## src/rtl/lmc_sequencer_pkg.sv

```systemverilog
// Shared types and instruction-field constants for the LMC sequencer.
package lmc_sequencer_pkg;

  // Debug encoding of the sequencer state is exported on the state port.
  typedef enum logic [2:0] {
    S_IDLE  = 3'd0,
    S_LOAD  = 3'd1,
    S_FETCH = 3'd2,
    S_EXEC  = 3'd3,
    S_WB    = 3'd4,
    S_HALT  = 3'd5
  } state_e;

  // Instruction word bit positions.
  localparam int IR_RAM2_WE = 11;
  localparam int IR_ACC_WE  = 10;
  localparam int IR_OUT_WE  = 9;
  localparam int IR_MUX_HI  = 8;
  localparam int IR_MUX_LO  = 7;
  localparam int IR_JMP     = 6;
  localparam int IR_JZ      = 5;
  localparam int IR_JP      = 4;
  localparam int IR_TGT_HI  = 3;
  localparam int IR_TGT_LO  = 0;
  localparam int IR_RA_HI   = 2;
  localparam int IR_RA_LO   = 0;

  // Accumulator source select codes.
  localparam logic [1:0] MUX_DATA_IN = 2'b00;
  localparam logic [1:0] MUX_SUM     = 2'b01;
  localparam logic [1:0] MUX_SUB     = 2'b10;
  localparam logic [1:0] MUX_RAM2    = 2'b11;

  // Datapath controls decoded from one instruction.
  typedef struct packed {
    logic       ram2_we;
    logic       acc_we;
    logic       out_we;
    logic [1:0] mux_sel;
    logic [2:0] ram2_addr;
  } exec_ctrl_t;

endpackage

```

## src/rtl/lmc_branch_unit.sv

```systemverilog
// Next-PC selection: taken jump loads the target field, otherwise pc+1.
module lmc_branch_unit
  import lmc_sequencer_pkg::*;
#(
  parameter int ADDR_WIDTH = 4
) (
  input  logic [IR_JMP:0]      ir,
  input  logic                 z_flag,
  input  logic                 pz_flag,
  input  logic [ADDR_WIDTH-1:0] pc,
  output logic [ADDR_WIDTH-1:0] next_pc
);

  logic take;

  assign take    = ir[IR_JMP] | (ir[IR_JZ] & z_flag) | (ir[IR_JP] & pz_flag);
  assign next_pc = take ? ADDR_WIDTH'(ir[IR_TGT_HI:IR_TGT_LO]) : pc + ADDR_WIDTH'(1);

endmodule

```

## src/rtl/lmc_sequencer.sv

```systemverilog
// LMC control sequencer: program load, fetch/exec/writeback, halt, single step.
module lmc_sequencer
  import lmc_sequencer_pkg::*;
#(
  parameter int ADDR_WIDTH = 4,
  parameter int DATA_WIDTH = 12
) (
  input  logic                  timer555,
  input  logic                  reset_count,
  input  logic                  run,
  input  logic                  step_req,
  output logic                  step_ack,
  input  logic                  load_mode,
  input  logic                  load_valid,
  output logic                  load_ready,
  input  logic [DATA_WIDTH-1:0] load_data,
  output logic [DATA_WIDTH-1:0] prog_wdata,
  output logic                  prog_we,
  input  logic [DATA_WIDTH-1:0] instr,
  input  logic                  z_flag,
  input  logic                  pz_flag,
  output logic [ADDR_WIDTH-1:0] pc,
  output logic                  acc_we,
  output logic                  ram2_we,
  output logic                  out_we,
  output logic [1:0]            mux_sel,
  output logic [2:0]            ram2_addr,
  output logic                  halted,
  output logic [2:0]            state
);

  state_e                state_q;
  logic [DATA_WIDTH-1:0] ir;
  logic                  step_armed;
  logic                  step_active;
  logic                  ir_halt;
  logic [ADDR_WIDTH-1:0] next_pc;
  exec_ctrl_t            fetch_ctrl;

  // Controls are decoded from the incoming word so they are valid on EXEC entry.
  assign fetch_ctrl = '{
    ram2_we:   instr[IR_RAM2_WE],
    acc_we:    instr[IR_ACC_WE],
    out_we:    instr[IR_OUT_WE],
    mux_sel:   instr[IR_MUX_HI:IR_MUX_LO],
    ram2_addr: instr[IR_RA_HI:IR_RA_LO]
  };

  assign ir_halt    = (ir[IR_RAM2_WE:IR_JP] == '0);
  assign prog_we    = (state_q == S_LOAD) && load_valid;
  assign prog_wdata = load_data;
  assign load_ready = (state_q == S_LOAD);
  assign halted     = (state_q == S_HALT);
  assign state      = state_q;

  lmc_branch_unit #(.ADDR_WIDTH(ADDR_WIDTH)) u_branch (
    .ir      (ir[IR_JMP:0]),
    .z_flag  (z_flag),
    .pz_flag (pz_flag),
    .pc      (pc),
    .next_pc (next_pc)
  );

  // Sequencer FSM with registered strobes, pc and step handshake.
  always_ff @(posedge timer555 or negedge reset_count) begin
    if (!reset_count) begin
      state_q     <= S_IDLE;
      pc          <= '0;
      ir          <= '0;
      step_armed  <= 1'b1;
      step_active <= 1'b0;
      step_ack    <= 1'b0;
      acc_we      <= 1'b0;
      ram2_we     <= 1'b0;
      out_we      <= 1'b0;
      mux_sel     <= MUX_DATA_IN;
      ram2_addr   <= '0;
    end else begin
      // Strobes are one-cycle pulses; only the FETCH->EXEC edge sets them.
      acc_we  <= 1'b0;
      ram2_we <= 1'b0;
      out_we  <= 1'b0;
      // Dropping step_req both releases the ack and re-arms the next step.
      if (!step_req) begin
        step_armed <= 1'b1;
        step_ack   <= 1'b0;
      end
      case (state_q)
        S_IDLE: begin
          if (load_mode) begin
            state_q <= S_LOAD;
            pc      <= '0;
          end else if (run) begin
            state_q <= S_FETCH;
          end else if (step_req && step_armed) begin
            state_q     <= S_FETCH;
            step_armed  <= 1'b0;
            step_active <= 1'b1;
          end
        end
        S_LOAD: begin
          if (!load_mode) begin
            state_q <= S_IDLE;
            pc      <= '0;
          end else if (load_valid) begin
            pc <= pc + ADDR_WIDTH'(1);
          end
        end
        S_FETCH: begin
          ir        <= instr;
          acc_we    <= fetch_ctrl.acc_we;
          ram2_we   <= fetch_ctrl.ram2_we;
          out_we    <= fetch_ctrl.out_we;
          mux_sel   <= fetch_ctrl.mux_sel;
          ram2_addr <= fetch_ctrl.ram2_addr;
          state_q   <= S_EXEC;
        end
        S_EXEC: begin
          if (ir_halt) begin
            state_q     <= S_HALT;
            step_active <= 1'b0;
          end else begin
            state_q <= S_WB;
            if (step_active && step_req) step_ack <= 1'b1;
          end
        end
        S_WB: begin
          pc          <= next_pc;
          step_active <= 1'b0;
          state_q     <= run ? S_FETCH : S_IDLE;
        end
        S_HALT: begin
          if (load_mode) begin
            state_q <= S_LOAD;
            pc      <= '0;
          end
        end
        default: state_q <= S_IDLE;
      endcase
    end
  end

endmodule

```

## config.mk

```make
export PLATFORM = asap7
export DESIGN_NAME = lmc_sequencer
export DESIGN_NICKNAME = d
export VERILOG_FILES = /design/src/rtl/lmc_sequencer_pkg.sv /design/src/rtl/lmc_branch_unit.sv /design/src/rtl/lmc_sequencer.sv
export SDC_FILE = /design/constraint.sdc
export NUM_CORES = 1
export LEC_CHECK = 0
export ABC_AREA = 1
export BUFFER_PORTS_ARGS = -buffer_cell BUFx2_ASAP7_75t_R
export CORE_ASPECT_RATIO = 0.6
export CORE_MARGIN = 1
export CORE_UTILIZATION = 45
export CORNER = BC
export CTS_BUF_LIST = BUFx16f_ASAP7_75t_R
export CTS_CLUSTER_SIZE = 40
export DETAILED_ROUTE_END_ITERATION = 8
export GPL_ROUTABILITY_DRIVEN = 0
export GPL_TIMING_DRIVEN = 1
export PLACE_DENSITY = 0.73
export SYNTH_ARGS = -nofsm -noshare
export SYNTH_HDL_FRONTEND = slang
export SYNTH_SLANG_ARGS = --single-unit
```

## constraint.sdc

```tcl
# times in ps, capacitances in fF
create_clock -name timer555 -period 460 [get_ports timer555]
set_input_delay 92 -clock timer555 [delete_from_list [all_inputs] [get_ports timer555]]
set_output_delay 92 -clock timer555 [all_outputs]
set_load 2 [all_outputs]
```

==> results of run 1 <==
-- report_power, final --
part	internal [uW]	total, uW	switching, uW
Sequential	122	164	42.3
Combinational	112	273	161
Clock	60.1	90.2	30.0
-- cells by family (layout without fill, tap and decap cells) --
group | after synthesis | after routing
buf+inv | 60 | 78
compound gates | 40 | 40
simple gates | 63 | 63
xor+xnor | 3 | 3
other cells | 1 | 25
flops | 25 | 25
-- metrics by stage --
step | instances | power, uW
final | 276 | 527.3
after global routing | 276 | 546.0
after CTS | 276 | 529.3
after detailed placement | 272 | 438.5
after global placement | 272 | 436.6
after floorplan | 216 | 416.1
-- worst paths after layout --
check                      slack [ps]  cells after the start         from    endpoint
min in group asynchronous          74                      1  reset_count     ram2_we
min                                47                      2     step_ack    step_ack
max                               186                      3     state[0]      halted
max in group asynchronous         350                      1  reset_count  step_armed
max reg2reg                       248                      7     state[0]       pc[1]
min reg2reg                        47                      2     step_ack    step_ack
-- cells in the final DEF (no fill, tap or decap) --
cell type	count
INVx1	28
OAI21x1	9
XNOR2x2	1
INVx6	1
AOI21x1	11
NOR2x1	19
AND3x1	15
BUFx2	38
AO32x1	1
NOR2x2	3
NAND3x2	1
OA31x2	1
NOR3x1	1
NAND3x1	1
INVx2	6
XOR2x2	2
INVx4	1
BUFx16f	3
INVx5	1
DFFASRHQNx1	25
NAND2x2	4
OA21x2	1
TIEHIx1	25
NOR3x2	1
AO22x1	1
AO21x1	16
NAND2x1	16
AND2x2	2
-- final cells by class --
cell class	count	share of cell area
tap	42	0.04273
tie	25	0.03815
inverter	36	0.06409
multi-input combinational	106	0.3927
clock buffer	3	0.03357
sequential	25	0.3306
timing repair buffer	38	0.09664
clock inverter	1	0.001526
-- cells in the mapped netlist, types with 2 or more instances --
| master | n | share of area |
|---|---|---|
| NOR2x1 | 19 | 0.067 |
| AO21x1 | 16 | 0.056 |
| NAND2x2 | 4 | 0.024 |
| BUFx2 | 18 | 0.053 |
| AND3x1 | 15 | 0.053 |
| INVx2 | 6 | 0.014 |
| NAND2x1 | 16 | 0.056 |
| NOR2x2 | 3 | 0.018 |
| AOI21x1 | 11 | 0.052 |
| XOR2x2 | 2 | 0.013 |
| DFFASRHQNx1 | 25 | 0.38 |
| BUFx6f | 6 | 0.035 |
| OAI21x1 | 9 | 0.042 |
| INVx1 | 27 | 0.048 |
| AND2x2 | 2 | 0.0071 |
-- routing by layer --
| metal | up-vias | track usage | part of all wire |
|---|---|---|---|
| M1 | 634 | - | - |
| M7 | - | 0 | 0 |
| M4 | 33 | 0.02894 | 0.099 |
| M2 | 876 | 0.1498 | 0.43 |
| M6 | 0 | 0.0006868 | 0 |
| M5 | 2 | 0.01753 | 0.046 |
| M3 | 89 | 0.1074 | 0.42 |
-- flip-flops by register name, indices dropped and copies added (netlist names) --
name	cells
ir	9
pc	4
state	3
ram2_addr	2
acc_we	1
mux_sel	1
out_we	1
ram2_we	1
step_ack	1
step_active	1
step_armed	1
-- worst max-delay path, cell delays in order (launching register included) --
cell and delay, ps:
DFFASRHQNx1 82, INVx5 18, AND3x1 31, BUFx2 20
==> results.py, run 1 <==
metrics = {
    "place": {
        "place_ws_ps": 217.8,
        "place_hpwl_microns": 348.5,
        "io_buffers": 38,
        "postPlaceCellArea_sq_um": 27.66,
    },
    "sta": {
        "tightest_slew_ps": 106.5,
        "post-route-min-period_ps": 273.5,
        "rsz0062_at_grt": "no",
        "drv_slew": 0,
        "final.setup.tns_ps": 0,
        "fin_skew_ps": 2.105,
        "fin_hold_ws_ps": 47.00,
        "worst_slack_ps": 186.5,
        "timing.final.crit_share": 0.5946,
        "fmax_ghz": 3.656,
        "hold_viol": 0,
        "relSlewSlack": 0.6671,
        "finalSetupViolCount": 0,
    },
    "clock_network": {
        "post-cts-setup-buffer-count": 0,
        "holdBufCountCts": 0,
        "cts_tree": "built",
        "postCtsResizedCells": 0,
        "cts-buffers-inserted": 3,
        "root_buffer": "BUFx16f",
        "ctsHtreeMaxLevel": 1,
        "clockBufferDepth": 2,
        "clk_latency_ps": 29,
        "path_clk_slew_ps": 9,
        "cts.sinks": 25,
    },
    "job": {
        "maxCapViolCount": 0,
    },
    "global_route": {
        "overflow": 0,
        "grt.total_usage": 0.06162,
        "grt_pass1_vias": 1586,
        "grt_max_degree": 26,
        "grt_pass1_wl_microns": 713,
    },
    "synthesis": {
        "synth.cell_area_sq_um": 24.80,
        "yosys.area_share.simple": 0.2610,
        "syn-instance-count": 192,
        "synthAdderAreaFrac": 0,
        "yosys_warnings": 1,
        "ys.flop_type": "DFFASRHQNx1",
        "ys_seq_area_frac": 0.3821,
        "yosysUniqueCellTypes": 28,
        "synth_xor_area_frac": 0.01940,
        "synth_compound_area_frac": 0.1734,
        "synth_area_per_cell_sq_um": 0.1292,
        "synth_comb_area_leader": "simple AND/OR/NAND/NOR gates",
        "postSynth.asyncResetShare": 1.000,
        "synth-seq-cells": 25,
    },
    "routing": {
        "drtIter0Drc": 11,
        "wl_m3_microns": 182,
        "drtAntennaViolNets": 0,
        "drt-total-wl_microns": 434,
        "routed-via-count": 1634,
        "drt-m2-wl_microns": 188,
        "routed_via_density": 5.920,
        "wl_per_cell_microns": 1.572,
        "dr.pass1.iters": 2,
        "wl_m4_microns": 43,
        "drc_errors": 0,
    },
    "critical_path": {
        "cp-start-kind": "register",
        "critPathMaxFanout": 15,
        "crit_type": "register to output pin",
        "crit_path_end_kind": "output pin",
        "worst_ep_arrival_time_ps": 182,
        "required_ps": 368,
    },
    "layout": {
        "ff_latch_area_sq_um": 9.477,
        "post-route-util": 0.5289,
        "area_growth_pct": 15.58,
        "fin_area_sq_um": 28.66,
        "multiInputGateArea_sq_um": 11.26,
        "nFillCells": 286,
        "diodes": 0,
        "nets": 267,
        "drive_above_1_share": 0.2821,
    },
    "floorplan": {
        "io_pins": 63,
        "start_util": 0.4576,
        "die_y_microns": 7.750,
        "rows": 21,
        "dieArea_sq_um": 89.78,
        "coreArea_sq_um": 54.19,
        "die_x_microns": 11.58,
    },
    "power": {
        "p_leak_uw": 0.01401,
        "p_per_area_mw_per_mm2": 18400,
        "ir_worst_vdd_mv": 6.279,
    },
    "outcome": {
        "status": "finished, final reports clean",
    },
    "min_path": {
        "worstHoldPathType": "register to register",
    },
}
Note: power is estimated with default switching activity, not from simulation.
==> run 2, diff against run 1 <==
--- a/config.mk
+++ b/config.mk
@@ -5,7 +5,7 @@
 export SDC_FILE = /design/constraint.sdc
 export NUM_CORES = 1
 export LEC_CHECK = 0
-export ABC_AREA = 1
+export ABC_AREA = 0
 export BUFFER_PORTS_ARGS = -buffer_cell BUFx2_ASAP7_75t_R
 export CORE_ASPECT_RATIO = 0.6
 export CORE_MARGIN = 1
@@ -16,7 +16,7 @@
 export DETAILED_ROUTE_END_ITERATION = 8
 export GPL_ROUTABILITY_DRIVEN = 0
 export GPL_TIMING_DRIVEN = 1
-export PLACE_DENSITY = 0.73
+export PLACE_DENSITY = 0.78
 export SYNTH_ARGS = -nofsm -noshare
 export SYNTH_HDL_FRONTEND = slang
 export SYNTH_SLANG_ARGS = --single-unit
==> constraint.sdc (replaced) <==
# times in ps, capacitances in fF
create_clock -name timer555 -period 230 [get_ports timer555]
set_input_delay 46 -clock timer555 [delete_from_list [all_inputs] [get_ports timer555]]
set_output_delay 46 -clock timer555 [all_outputs]
set_load 2 [all_outputs]
==> run 2 against run 1 <==
  * Critical path depth up 1
  * First-iteration DRC count is 18% higher
  * Flip-flop and latch count unchanged
  * Non-clock buffer count increased by 2
  * Final cell count decreased by 16%
  * Via count down 10%
  * Wire length is 9.0% lower
  * Worst setup slack lost 160 ps
  * Clock power is 100% higher
  * Core utilization up 5.5 points
  * Sequential power increased by 82%
  * Design area fell by 15%
==> results.py, run 2 <==
metrics = {
    "synthesis": {
        "ys.flop_type": "DFFASRHQNx1",
        "yosysUniqueCellTypes": 34,
        "yosysTopAreaCell": "DFFASRHQNx1",
        "syn-instance-count": 149,
        "yosys-top-cells-count": "DFFASRHQNx1 (25), INVx1 (25), BUFx2 (17)",
        "synthAdderAreaFrac": 0,
        "ys_top_cells_by_area": "DFFASRHQNx1 (47%), AO21x1 (6.9%), BUFx2 (6.1%), AND2x2 (5.6%), INVx1 (5.4%)",
        "postSynth.asyncResetShare": 1.000,
        "synth-seq-cells": 25,
        "yosys_warnings": 1,
        "synth_area_per_cell_sq_um": 0.1359,
        "synth_comb_area_leader": "compound AO/OA/AOI/OAI gates",
        "yosysTopAreaCellShare": 0.4680,
        "synth.cell_area_sq_um": 20.25,
        "yosys.area_share.simple": 0.1771,
        "ys_seq_area_frac": 0.4680,
        "synth_compound_area_frac": 0.1800,
        "synth_xor_area_frac": 0.007919,
    },
    "critical_path": {
        "cp_slowest_cell": "DFFASRHQNx1",
        "path_cells": "NAND2x2, NOR2x1, AND2x2, BUFx2",
        "cp-start-kind": "register",
        "critical_path_buf_inv_count": 1,
        "critPathMaxFanout": 10,
        "cpLargestDelayFamily": "flip-flops",
        "crit_path_end_kind": "output pin",
        "crit_type": "register to output pin",
        "critical_path.max_stage_delay_ps": 66,
        "worst_ep_arrival_time_ps": 162,
        "required_ps": 184,
    },
    "layout": {
        "nFillCells": 230,
        "drive_above_1_share": 0.3897,
        "diodes": 0,
        "regMostFlops": "ir",
        "nets": 228,
        "fin_cells": 231,
        "layout_commonest_cell": "BUFx2",
        "area_growth_pct": 20.23,
        "final_cell_mix": "BUFx2 (38), INVx1 (25), DFFASRHQNx1 (25), TIEHIx1 (25), AO21x1 (16)",
        "largest_reg_flops": 9,
    },
    "sta": {
        "fin_skew_ps": 1.328,
        "relSlewSlack": 0.7397,
        "hold_viol": 0,
        "finalSetupViolCount": 0,
        "tightest_slew_ps": 83.29,
        "final.setup.tns_ps": 0,
        "fin_hold_ws_ps": 27.71,
        "post-route-min-period_ps": 208.4,
        "rsz0062_at_grt": "no",
        "drv_slew": 0,
        "fmax_ghz": 4.799,
        "timing.final.crit_share": 0.9060,
    },
    "power": {
        "p_leak_uw": 0.01166,
        "ir_worst_vdd_mv": 11.26,
        "p_per_area_mw_per_mm2": 37840,
    },
    "clock_network": {
        "holdBufCountCts": 0,
        "clk_latency_ps": 29,
        "clockBufferDepth": 2,
        "root_buffer": "BUFx16f",
        "ctsHtreeMaxLevel": 1,
        "postCtsResizedCells": 0,
        "cts.sinks": 25,
        "path_clk_slew_ps": 9,
        "cts-buffers-inserted": 3,
        "cts_tree": "built",
        "post-cts-setup-buffer-count": 0,
    },
    "routing": {
        "drc_errors": 0,
        "routed-via-count": 1470,
        "wl_m3_microns": 159,
        "drt-m2-wl_microns": 166,
        "routed_via_density": 6.364,
        "drtIter0Drc": 13,
        "drtAntennaViolNets": 0,
        "drt-total-wl_microns": 395,
        "wl_per_cell_microns": 1.710,
        "dr.pass1.iters": 4,
        "wl_m4_microns": 49,
    },
    "global_route": {
        "grt_pass1_wl_microns": 629,
        "grt.total_usage": 0.06487,
        "grt_max_degree": 26,
        "overflow": 0,
        "grt_pass1_vias": 1356,
    },
    "floorplan": {
        "start_util": 0.4853,
        "dieArea_sq_um": 76.71,
        "io_pins": 63,
        "die_x_microns": 10.66,
        "coreArea_sq_um": 41.73,
        "die_y_microns": 7.196,
        "rows": 18,
    },
    "job": {
        "maxCapViolCount": 0,
    },
    "outcome": {
        "status": "finished, final reports clean",
    },
    "place": {
        "io_buffers": 38,
        "place_hpwl_microns": 305.8,
        "place_inst": 227,
    },
    "min_path": {
        "worstHoldPathType": "primary input to async pin",
    },
}
[run 2: worst reg2reg max path: stages, from the launching register on]
cell,delay (ps)
DFFASRHQNx1,66
INVx8,11
OR3x1,24
OAI22x1,22
AO221x1,26
OA21x2,16
[run 2: path summary, 6_finish.rpt]
path	startpoint	end	slack (ps)	depth (start not counted)
max	state[2]	prog_we	22	4
min	reset_count	out_we	28	1
max reg2reg	state[1]	pc[0]	52	5
min reg2reg	step_ack	step_ack	40	1
max in group asynchronous	reset_count	step_armed	167	1
min in group timer555	instr[11]	ram2_we	30	2
[run 2: per-layer routing]
layer / GRT usage / part of all wire / vias to the layer above
M1: - / - / 543
M2: 0.1531 / 0.42 / 781
M3: 0.1094 / 0.40 / 104
M4: 0.03842 / 0.12 / 40
M5: 0.02018 / 0.051 / 2
M6: 0.0008319 / 0 / 0
M7: 0 / 0 / -
[run 2: area by class of cell]
class	instances	area (sq um)	area share
multi-input combinational	73	7.392	0.3036
tap	36	1.050	0.04311
tie	25	1.094	0.04491
clock inverter	1	0.05832	0.002395
sequential	25	9.477	0.3892
timing repair buffer	40	2.945	0.1210
clock buffer	3	0.9623	0.03952
inverter	28	1.371	0.05629
[run 2: report_power, final]
group / leakage (uW) / switching (uW) / total (uW) / internal, uW
Clock: 0.00101 / 61.2 / 182 / 121
Sequential: 0.00277 / 58.6 / 299 / 240
Combinational: 0.00788 / 223 / 441 / 218
[run 2: per-stage QoR]
| step | utilization | power (uW) | area (sq um) | setup WS, ps |
|---|---|---|---|---|
| finish | 0.5835 | 921.3 | 24.35 | 21.62 |
| global route | 0.5835 | 947.2 | 24.35 | 16.47 |
| CTS | 0.5835 | 921.4 | 24.35 | 21.97 |
| detailed placement | 0.5591 | 739.4 | 23.33 | 53.49 |
| global placement | 0.5591 | 735.0 | 23.33 | 55.81 |
| floorplan | - | 685.7 | 21.30 | 68.43 |
[run 2: cells by family after synthesis]
| kind of cell | Yosys count |
|---|---|
| XOR/XNOR | 1 |
| buffers and inverters | 50 |
| flip-flops | 25 |
| other | 1 |
| AND/OR/NAND/NOR | 38 |
| AO/OA/AOI/OAI | 34 |
